[src/rtl/key_arbiter.sv]
// Merges keyboard and push-button key strobes into one FIFO and issues them
// to the game FSM as single-cycle pulses spaced GAP cycles apart.
module key_arbiter #(
  parameter int GAP   = 4,
  parameter int DEPTH = 4
) (
  input  logic                       CLK,
  input  logic                       RESET,
  input  logic [2:0]                 i_KBD_VALUE,
  input  logic                       i_KBD_VALID,
  input  logic [2:0]                 i_BTN_VALUE,
  input  logic                       i_BTN_VALID,
  input  logic                       i_FLUSH,
  output logic [2:0]                 o_KEY_VALUE,
  output logic                       o_KEY_VALID,
  output logic                       o_KEY_SRC,
  output logic [$clog2(DEPTH):0]     o_COUNT,
  output logic                       o_DROP
);

  localparam int AW = $clog2(DEPTH);
  localparam int CW = AW + 1;

  typedef enum logic [1:0] {IDLE, ISSUE, HOLD} state_t;

  state_t          r_state, w_next;
  logic [3:0]      r_mem [DEPTH];
  logic [AW-1:0]   r_wr_ptr, r_rd_ptr;
  logic [CW-1:0]   r_count;
  logic [3:0]      r_gap;
  logic            r_prio;
  logic [2:0]      r_key_value;
  logic            r_key_valid, r_key_src, r_drop;

  logic            w_kbd_ok, w_btn_ok, w_both, w_pop_slot, w_pop;
  logic [CW-1:0]   w_free;
  logic [1:0]      w_nreq, w_nwr;
  logic [3:0]      w_first, w_second;
  logic            w_drop, w_toggle;

  assign w_kbd_ok = i_KBD_VALID && (i_KBD_VALUE >= 3'd1) && (i_KBD_VALUE <= 3'd5);
  assign w_btn_ok = i_BTN_VALID && (i_BTN_VALUE >= 3'd1) && (i_BTN_VALUE <= 3'd5);
  assign w_both   = w_kbd_ok && w_btn_ok;

  // HOLD at zero doubles as the IDLE decision so the spacing is exactly GAP.
  assign w_pop_slot = (r_state == IDLE) || ((r_state == HOLD) && (r_gap == 4'd0));
  assign w_pop      = w_pop_slot && (r_count != '0) && !i_FLUSH;
  assign w_free     = CW'(DEPTH) - r_count + CW'(w_pop);
  assign w_nreq     = {1'b0, w_kbd_ok} + {1'b0, w_btn_ok};

  always_comb begin
    w_first  = {1'b0, i_KBD_VALUE};
    w_second = {1'b1, i_BTN_VALUE};
    if (w_both && r_prio) begin
      w_first  = {1'b1, i_BTN_VALUE};
      w_second = {1'b0, i_KBD_VALUE};
    end else if (!w_kbd_ok) begin
      w_first  = {1'b1, i_BTN_VALUE};
    end
  end

  always_comb begin
    w_nwr = 2'd0;
    if (!i_FLUSH) begin
      if (w_free >= CW'(2))      w_nwr = w_nreq;
      else if (w_free == CW'(1)) w_nwr = (w_nreq != 2'd0) ? 2'd1 : 2'd0;
    end
  end

  assign w_drop   = !i_FLUSH && (w_nwr < w_nreq);
  assign w_toggle = !i_FLUSH && w_both && (w_nwr != 2'd0);

  always_comb begin
    w_next = r_state;
    case (r_state)
      IDLE:    if (w_pop) w_next = ISSUE;
      ISSUE:   w_next = HOLD;
      HOLD:    if (r_gap == 4'd0) w_next = w_pop ? ISSUE : IDLE;
      default: w_next = IDLE;
    endcase
  end

  always_ff @(posedge CLK) begin
    if (RESET) r_state <= IDLE;
    else       r_state <= w_next;
  end

  always_ff @(posedge CLK) begin
    if (RESET)                             r_gap <= 4'd0;
    else if (r_state == ISSUE)             r_gap <= 4'(GAP - 2);
    else if (r_state == HOLD && r_gap != 4'd0) r_gap <= r_gap - 4'd1;
  end

  always_ff @(posedge CLK) begin
    if (!RESET) begin
      if (w_nwr != 2'd0) r_mem[r_wr_ptr] <= w_first;
      if (w_nwr == 2'd2) r_mem[r_wr_ptr + AW'(1)] <= w_second;
    end
  end

  always_ff @(posedge CLK) begin
    if (RESET) begin
      r_wr_ptr <= '0;
      r_rd_ptr <= '0;
      r_count  <= '0;
      r_prio   <= 1'b0;
      r_drop   <= 1'b0;
    end else begin
      r_drop <= w_drop;
      if (w_toggle) r_prio <= ~r_prio;
      if (i_FLUSH) begin
        r_wr_ptr <= '0;
        r_rd_ptr <= '0;
        r_count  <= '0;
      end else begin
        r_wr_ptr <= r_wr_ptr + AW'(w_nwr);
        r_rd_ptr <= r_rd_ptr + AW'(w_pop);
        r_count  <= r_count + CW'(w_nwr) - CW'(w_pop);
      end
    end
  end

  always_ff @(posedge CLK) begin
    if (RESET) begin
      r_key_valid <= 1'b0;
      r_key_value <= 3'd0;
      r_key_src   <= 1'b0;
    end else if (w_pop) begin
      r_key_valid <= 1'b1;
      r_key_value <= r_mem[r_rd_ptr][2:0];
      r_key_src   <= r_mem[r_rd_ptr][3];
    end else begin
      r_key_valid <= 1'b0;
    end
  end

  assign o_KEY_VALID = r_key_valid;
  assign o_KEY_VALUE = r_key_value;
  assign o_KEY_SRC   = r_key_src;
  assign o_COUNT     = r_count;
  assign o_DROP      = r_drop;

endmodule

[config.mk]
export PLATFORM = asap7
export DESIGN_NAME = key_arbiter
export DESIGN_NICKNAME = d
export VERILOG_FILES = /design/src/rtl/key_arbiter.sv
export SDC_FILE = /design/constraint.sdc
export NUM_CORES = 1
export LEC_CHECK = 0
export ABC_CLOCK_PERIOD_IN_PS = 330
export BUFFER_PORTS_ARGS = -buffer_cell BUFx2_ASAP7_75t_R
export CAP_MARGIN = 5
export CORE_MARGIN = 0.75
export CORE_UTILIZATION = 48
export CORNER = BC
export DETAILED_ROUTE_END_ITERATION = 7
export PLACE_DENSITY = 0.76
export SETUP_SLACK_MARGIN = 30.0
export SYNTH_ARGS = -nofsm -noshare
export SYNTH_HDL_FRONTEND = slang
export SYNTH_SLANG_ARGS = --single-unit
[constraint.sdc]
# times in ps, capacitances in fF
create_clock -name CLK -period 330 [get_ports CLK]
set_input_delay 0 -clock CLK [delete_from_list [all_inputs] [get_ports CLK]]
set_output_delay 0 -clock CLK [all_outputs]
set_load 1 [all_outputs]
==> impl_metrics.tcl, run 1 <==
set metrics [dict create \
    drt-m2-wl_microns 233 \
    grt_max_degree 21 \
    netlist_area_sq_um 34.26 \
    grt.overflow.total 0 \
    io_pins 20 \
    drive_gt1_share_pct 34.62 \
    areaGrowthSynthToFinish_pct 10.51 \
    die_y_microns 9.948 \
    syn_avg_cell_area_sq_um 0.1303 \
    port_buffers 19 \
    rows 31 \
    ys_seq_area_share_pct 30.64 \
    startpoint_type "flip-flop" \
    outcome "finished clean" \
    synth.distinct_cells 35 \
    synth_area_leaders "DFFHQNx1 (31%), AOI211x1 (10%), AND3x1 (6.1%), OA211x2 (5.8%), AO21x1 (5.6%)" \
    cp-startpoint "r_gap[0]" \
    num-nets-final 297 \
    slew_viol_final 0 \
    fin_crit_ps 269.5 \
    cts-root-buf "BUFx2" \
    dieArea_sq_um 98.96 \
    maxSlewHeadroom_pct 73.24 \
    wire_per_inst_microns 1.649 \
    worstSetupPathType "flip-flop to flip-flop" \
    clk_latency_ps 40 \
    p_per_area_nw_per_um2 13180 \
    fillers 345 \
    cts_buffer_depth 2 \
    cp.required_ps 363 \
    place_ws_ps 60.60 \
    syn_inst 263 \
    path_clk_slew_ps 25 \
    fin_setup_tns_ps 0 \
    worstMarginPinSlew_ps 85.62 \
    reg2reg_depth 8 \
    cts_sinks 36 \
    rsz0062_at_grt "no" \
    htreeDepth 2 \
    multi_input_area_sq_um 20.86 \
    hold_depth 5 \
    p_leak_uw 0.02264 \
    ys_ff_latch 36 \
    final_cell_mix "DFFHQNx1 (36), BUFx2 (33), INVx1 (32)" \
    fp.coreArea_sq_um 70.51 \
    min_from "RESET" \
    num_vias 2354 \
    clock_skew_ps 4.179 \
    hold_end "r_gap[1]" \
    critPathCaptureType "flip-flop" \
    ant_nets 0 \
    viasPerCell 6.764 \
    max_freq_mhz 3711 \
    cap_viol_max_count 0 \
    reg2reg_from "r_gap[0]" \
    wl_m4_microns 48 \
    yosys.area.top_type_share_pct 30.64 \
    cts_tree "done" \
    grt_pass1_vias 2129 \
    critPathArrivalTime_ps 302 \
    initial_core_util_pct 48.59 \
    setup_viol 0 \
    grt_pass1_wl_microns 943 \
    drcViolationCount 0 \
    syn-num-nets 275 \
    drt_iter0_markers 104 \
    yosysTopAreaCell "DFFHQNx1" \
    cts_resized 0 \
    hold_path.class "input pin to flip-flop" \
    layout_commonest_cell "DFFHQNx1" \
    dpl.cell_count 331 \
    fin_crit_sh_pct 81.67 \
    finalWorstSetupSlack_ps 60.50 \
    max-vdd-ir-drop_uv 3250 \
    wl_m3_microns 277 \
    ys_warn_count 1 \
    cts_made_buffers 5 \
    cp_max_fo 7 \
    firstDrtPassIters 3 \
    place_congestion 0.5705 \
    finalHoldViolCount 0 \
    drt_wl_total_microns 574 \
    diodes 0 \
    track_usage_pct 7.396 \
    dp_hpwl_microns 437.2 \
    fin_util_pct 53.70 \
    die_w_microns 9.948 \
    r2r-end "o_COUNT[1]" \
    whs_ps 2.896 \
    reg2reg_slack_ps 60 \
    post_layout_nonfiller_instances 348 \
    seqCellArea_sq_um 10.50 \
]
-- area by class of cell --
| cell class | instances | share of cell area (%) |
|---|---|---|
| inverter | 33 | 3.851 |
| clock inverter | 1 | 0.1925 |
| sequential | 36 | 27.72 |
| multi-input combinational | 180 | 55.10 |
| clock buffer | 7 | 2.734 |
| tap | 62 | 4.775 |
| timing repair buffer | 29 | 5.622 |
-- power by group --
part | internal [uW] | switching (uW) | total, uW
registers | 203 | 19.4 | 222
logic | 72.5 | 60.4 | 133
clock network | 82.9 | 61.0 | 144
-- kinds of logic (layout without fill, tap and decap cells) --
group                    Yosys count  in the layout  synth area share, %
XOR/XNOR                           8              8                3.787
flip-flops                        36             36                30.64
AND/OR/NAND/NOR                   88             88                26.72
buffers and inverters             47             70                8.468
AO/OA/AOI/OAI                     83             83                29.79
adder cells (fa/ha/maj)            1              1               0.5957
-- Yosys cell counts --
cell type and count:
AND4x1 7, XNOR2x2 6, OR3x1 7, OR2x2 2
INVx1 32, XNOR2x1 1, OR4x1 1, INVx2 1
AND3x1 24, AND2x2 15, BUFx3 1, NAND3x1 1
FAx1 1, NOR2x1 8, BUFx2 7, AOI211x1 20
NOR3x2 1, OA21x2 8, NAND2x2 4, AO21x1 22
XOR2x2 1, AND3x2 1, DFFHQNx1 36, OA221x2 1
NOR3x1 2, BUFx4f 2, OAI21x1 6, BUFx6f 3
BUFx8 1, AOI21x1 9, OA211x2 17, AND5x2 3
OR3x2 1, OR3x4 1, NAND2x1 10
-- worst max path at each step --
stage,end,slack [ps],cells past startpoint
4_1_cts,o_COUNT[1],63,8
5_1_grt,o_COUNT[2],54,9
6_report,o_COUNT[1],60,8
3_5_place_dp,o_COUNT[1],61,8
3_3_place_gp,o_COUNT[1],64,8
2_1_floorplan,o_COUNT[1],68,10
-- timing repair --
| item | 4_1_cts | 5_1_grt |
|---|---|---|
| hold buffers | 9 | 0 |
| endpoints found under the hold margin | 22 | 0 |
| setup buffers | 0 | 0 |
-- worst max-delay path: stages, from the launching register on --
cell      delay [ps]
DFFHQNx1          46
AND4x1            27
OA211x2           33
NOR3x2            20
OR4x1             30
OA211x2           35
OAI21x1           17
FAx1              37
AND2x2            17
-- state kept, by name, summed over array words and instances (netlist names) --
signal,cells
o_COUNT,3
r_gap,4
r_wr_ptr,2
r_rd_ptr,2
o_KEY_VALUE,3
r_state,2
r_prio,1
o_KEY_SRC,1
o_DROP,1
r_mem,16
o_KEY_VALID,1
-- layer usage --
layer / vias to the layer above / global-route usage [%] / share of wire, %
M1: 967 / - / -
M2: 1264 / 17.41 / 41
M3: 109 / 14.27 / 48
M4: 14 / 2.027 / 8.4
M5: 0 / 2.290 / 2.4
M6: 0 / 0 / 0
M7: - / 0 / 0
-- per-stage QoR --
step | total power, uW | cell area [sq um]
after detailed placement | 359.1 | 36.10
after CTS | 499.2 | 37.86
after global routing | 513.2 | 37.86
after global placement | 357.4 | 36.10
after floorplan | 346.0 | 34.26
final | 499.0 | 37.86
Power figures use the tool's default switching activity.
==> run 2, diff against run 1 <==
Settings changed: ABC_CLOCK_PERIOD_IN_PS 330 to 280.
Clock period 330 ps to 280 ps, I/O delays scaled along.
==> run 2 against run 1 <==
Net effect:
- die area unchanged
- maximum frequency is 3.5% higher
- sequential share of layout area decreased by 0.20 points
- global-route usage rose by 0.32 points
- via count decreased by 0.13%
- power up 9.0%
- clock skew shrank 1.1 ps
- register-to-register slack worse by 41 ps
- first-iteration DRC count fell by 39%
- critical path type unchanged
- largest cell class unchanged
- largest power group unchanged
- highest routed layer unchanged
==> impl_metrics.tcl, run 2 (synthesis results as in run 1) <==
set metrics [dict create \
    outcome "finished clean" \
    fillers 370 \
    num_vias 2351 \
    die_w_microns 9.948 \
    drt-m2-wl_microns 238 \
    finalHoldViolCount 0 \
    maxSlewHeadroom_pct 73.37 \
    fp.coreArea_sq_um 70.51 \
    grt_max_degree 21 \
    drt_wl_total_microns 583 \
    cts_sinks 36 \
    drcViolationCount 0 \
    port_buffers 19 \
    grt_pass1_wl_microns 982 \
    cts_buffer_depth 2 \
    multi_input_area_sq_um 20.89 \
    crit_path_max_incr_delay_ps 43 \
    fin_crit_ps 260.4 \
    dp_hpwl_microns 430.7 \
    fin_crit_sh_pct 92.99 \
    cp_max_fo 7 \
    diodes 0 \
    firstDrtPassIters 3 \
    hold_path.class "input pin to flip-flop" \
    htreeDepth 2 \
    largest_reg_flops 16 \
    top_regs "r_mem (16), r_gap (4)" \
    dieArea_sq_um 98.96 \
    final_cell_mix "DFFHQNx1 (36), BUFx2 (34), INVx1 (32)" \
    wl_m3_microns 282 \
    wire_per_inst_microns 1.642 \
    track_usage_pct 7.716 \
    viasPerCell 6.623 \
    clk_latency_ps 39 \
    drt_iter0_markers 63 \
    fin_util_pct 54.09 \
    areaGrowthSynthToFinish_pct 11.32 \
    critPathArrivalTime_ps 292 \
    clock_skew_ps 3.063 \
    critPathCaptureType "flip-flop" \
    worstSetupPathType "flip-flop to flip-flop" \
    fin_setup_tns_ps 0 \
    startpoint_type "flip-flop" \
    place_congestion 0.5445 \
    timing.critical_path.mode_cell "OA211x2" \
    rsz0062_at_grt "yes" \
    worstMarginPinSlew_ps 85.23 \
    cap_viol_max_count 0 \
    cts-root-buf "BUFx2" \
    cts_tree "done" \
    wl_m4_microns 50 \
    seqCellArea_sq_um 10.50 \
    io_pins 20 \
    initial_core_util_pct 48.59 \
    cp.required_ps 312 \
    slew_viol_final 0 \
    ant_nets 0 \
    max_freq_mhz 3841 \
    p_leak_uw 0.02315 \
    rows 31 \
    max-vdd-ir-drop_uv 3122 \
    top_register "r_mem" \
    p_per_area_nw_per_um2 14270 \
    grt_pass1_vias 2162 \
    setup_viol 0 \
    die_y_microns 9.948 \
    crit_chain "AND4x1, OA211x2, NOR3x2, OR4x1, OA211x2, OAI21x1, FAx1, AND2x2" \
    num-nets-final 304 \
    cts_made_buffers 5 \
    grt.overflow.total 0 \
    drive_gt1_share_pct 36.18 \
    p_total_uw 544.2 \
    layout_commonest_cell "DFFHQNx1" \
    path_clk_slew_ps 26 \
    slowest_stage "DFFHQNx1" \
]
run 2: repair_timing:
action / CTS / global route
setup endpoints to repair: 2 / 18
setup buffers: 2 / 4
pin swaps: 0 / 3
hold buffers: 9 / 0
endpoints found under the hold margin: 22 / 0
gates resized for setup: 0 / 1
run 2: metrics by stage:
stage | setup slack, ps | hold WS, ps | instance area, sq um | std cells
global route | 13.18 | 5.406 | 38.14 | 355
detailed placement | 16.85 | 25.06 | 36.19 | 332
CTS | 20.21 | 5.007 | 37.76 | 351
global placement | 19.87 | 24.88 | 36.19 | 332
finish | 19.63 | 5.863 | 38.14 | 355
floorplan | 21.59 | 5.055 | 34.26 | 263
run 2: critical path: cells and delay by family (launching register included):
family          cells  cell delay (ps)
simple gates        4               92
compound gates      3               82
flops               1               43
fa+ha+maj           1               35
run 2: report_power, final:
part | internal (uW) | total (uW) | leakage [uW] | switching, uW
clock network | 54.7 | 123 | 0.000538 | 68.0
logic | 87.9 | 160 | 0.0171 | 71.8
registers | 239 | 262 | 0.00548 | 22.7
run 2: layer usage:
metal | share of wire (%) | GRT usage, % | up-vias
M1 | - | - | 980
M2 | 41 | 18.18 | 1236
M3 | 48 | 14.81 | 119
M4 | 8.6 | 2.358 | 16
M5 | 2.1 | 2.204 | 0
M6 | 0 | 0 | 0
M7 | 0 | 0 | -
run 2: final timing paths:
path | endpoint | startpoint | slack, ps | depth (start not counted)
max | o_COUNT[1] | r_gap[0] | 20 | 8
max reg2reg | o_COUNT[1] | r_gap[0] | 20 | 8
min | r_wr_ptr[0] | i_FLUSH | 6 | 5
min reg2reg | o_KEY_VALUE[2] | o_KEY_VALUE[2] | 41 | 1
run 2: layout make-up:
cell class	count	area share, %
repair buffers	36	7.187
flip-flops and latches	36	27.52
clock inverters	1	0.1911
multi-input cells	180	54.78
well taps	62	4.740
clock buffers	7	1.758
inverters	33	3.823
==> run 3, diff against run 2 <==
Settings changed: PLACE_DENSITY 0.76 to 0.68.
==> run 3 against run 2 <==
Net effect:
- flip-flop and latch count stayed put
- final cell count is 0.56% higher
- worst hold slack worse by 0.33 ps
- clock-buffer cell count is 1 higher
- first-iteration DRC count is 44% lower
- clock skew is 1.1 ps higher
- critical path depth stayed put
- critical endpoint unchanged
- largest cell class unchanged
- highest routed layer unchanged
==> impl_metrics.tcl, run 3 (synthesis results as in run 1) <==
set metrics [dict create \
    finalHoldViolCount 0 \
    grt_pass1_wl_microns 972 \
    grt.overflow.total 0 \
    largest_reg_flops 16 \
    cts_made_buffers 5 \
    drt_wl_total_microns 586 \
    p_leak_uw 0.02322 \
    cts_sinks 36 \
    outcome "finished clean" \
    post_layout_nonfiller_instances 357 \
    min_from "RESET" \
    clock_skew_ps 4.167 \
    crit_path_max_incr_delay_ps 41 \
    hold_path.class "input pin to flip-flop" \
    grt_max_degree 21 \
    clk_latency_ps 39 \
    num_vias 2356 \
    fin_setup_tns_ps 0 \
    top_regs "r_mem (16), r_gap (4)" \
    grt_pass1_vias 2162 \
    reg2reg_from "r_gap[3]" \
    critPathCaptureType "flip-flop" \
    slew_viol_final 0 \
    num-nets-final 306 \
    viasPerCell 6.599 \
    areaGrowthSynthToFinish_pct 11.53 \
    wire_per_inst_microns 1.641 \
    port_buffers 19 \
    path_clk_slew_ps 23 \
    fin_crit_ps 255.6 \
    rows 31 \
    track_usage_pct 7.595 \
    cts_tree "done" \
    diodes 0 \
    htreeDepth 2 \
    seqCellArea_sq_um 10.50 \
    cp_top_family "compound AO/OA/AOI/OAI gates" \
    cp_max_fo 7 \
    fin_crit_sh_pct 91.30 \
    cts_buffer_depth 2 \
    final_cell_mix "DFFHQNx1 (36), BUFx2 (35), INVx1 (32)" \
    maxSlewHeadroom_pct 73.10 \
    die_y_microns 9.948 \
    whs_ps 5.535 \
    fp.coreArea_sq_um 70.51 \
    ant_nets 0 \
    fillers 373 \
    place_congestion 0.5207 \
    finalWorstSetupSlack_ps 24.37 \
    drive_gt1_share_pct 36.95 \
    max_freq_mhz 3912 \
    firstDrtPassIters 2 \
    timing.critical_path.mode_cell "OA211x2" \
    dpl.cell_count 333 \
    die_w_microns 9.948 \
    crit_buf_inv 0 \
    io_pins 20 \
    multi_input_area_sq_um 20.91 \
    p_per_area_nw_per_um2 13880 \
    slowest_stage "DFFHQNx1" \
    worstSetupPathType "flip-flop to flip-flop" \
    setup_viol 0 \
    startpoint_type "flip-flop" \
    cp.required_ps 312 \
    max-vdd-ir-drop_uv 3173 \
    top_register "r_mem" \
    drt_iter0_markers 35 \
    cts-root-buf "BUFx2" \
    cap_viol_max_count 0 \
    drcViolationCount 0 \
    dp_hpwl_microns 426 \
    rsz0062_at_grt "yes" \
    cp-startpoint "r_gap[3]" \
    critPathArrivalTime_ps 288 \
    crit_chain "AND4x1, OA211x2, OA21x2, OR4x1, OA211x2, OAI21x1, FAx1, AND2x2" \
    layout_commonest_cell "DFFHQNx1" \
    place_ws_ps 16.93 \
    initial_core_util_pct 48.59 \
    dieArea_sq_um 98.96 \
    worstMarginPinSlew_ps 86.09 \
]
## run 3: final cells by class
cell class              count  area share [%]
repair buffers             38           7.631
flip-flops and latches     36           27.47
clock buffers               8           1.641
well taps                  62           4.731
inverters                  33           3.815
multi-input cells         180           54.71
## run 3: power by group
| part | leakage, uW | total [uW] | internal (uW) | switching, uW |
|---|---|---|---|---|
| Clock | 0.000391 | 107 | 41.7 | 65.6 |
| Combinational | 0.0173 | 162 | 89.4 | 72.4 |
| Sequential | 0.00548 | 261 | 239 | 22.3 |
| Total | 0.0232 | 530 | 370 | 160 |
## run 3: repair_timing
| item | in CTS | in global routing |
|---|---|---|
| setup endpoints to repair | 2 | 18 |
| setup buffers | 6 | 1 |
| hold buffers | 9 | 0 |
| pin swaps | 3 | 5 |
| gates cloned | 0 | 0 |
| gates resized for setup | 1 | 1 |
| hold endpoints to repair | 22 | 0 |
## run 3: final timing paths
check | slack, ps | depth (start not counted) | end
setup / recovery | 24 | 8 | o_COUNT[1]
hold / removal | 6 | 5 | r_gap[1]
setup reg to reg | 24 | 8 | o_COUNT[1]
hold reg to reg | 41 | 1 | o_KEY_VALUE[1]
## run 3: layer usage
layer  share of wire [%]  vias up  GRT usage (%)  routed length, microns
M1                     -      983              -                       -
M2                    44     1253          18.58                     259
M3                    47      108          14.27                     276
M4                   6.7       12          2.110                      39
M5                   1.7        0          1.988                      10
M6                     0        0              0                       0
M7                     0        -              0                       0
## run 3: stage by stage
| stage | area, sq um | total power (uW) | util (%) |
|---|---|---|---|
| 2_1_floorplan | 34.26 | 407.7 | - |
| 3_3_place_gp | 36.28 | 423.0 | 51.45 |
| 3_5_place_dp | 36.28 | 423.5 | 51.45 |
| 4_1_cts | 38.10 | 528.9 | 54.03 |
| 5_1_grt | 38.21 | 546.4 | 54.20 |
| 6_report | 38.21 | 530.4 | 54.20 |
## run 3: worst min-delay path: cells and delay by family
family                 cells  cell delay, ps
and+or+nand+nor            1              13
buffers and inverters      4              43
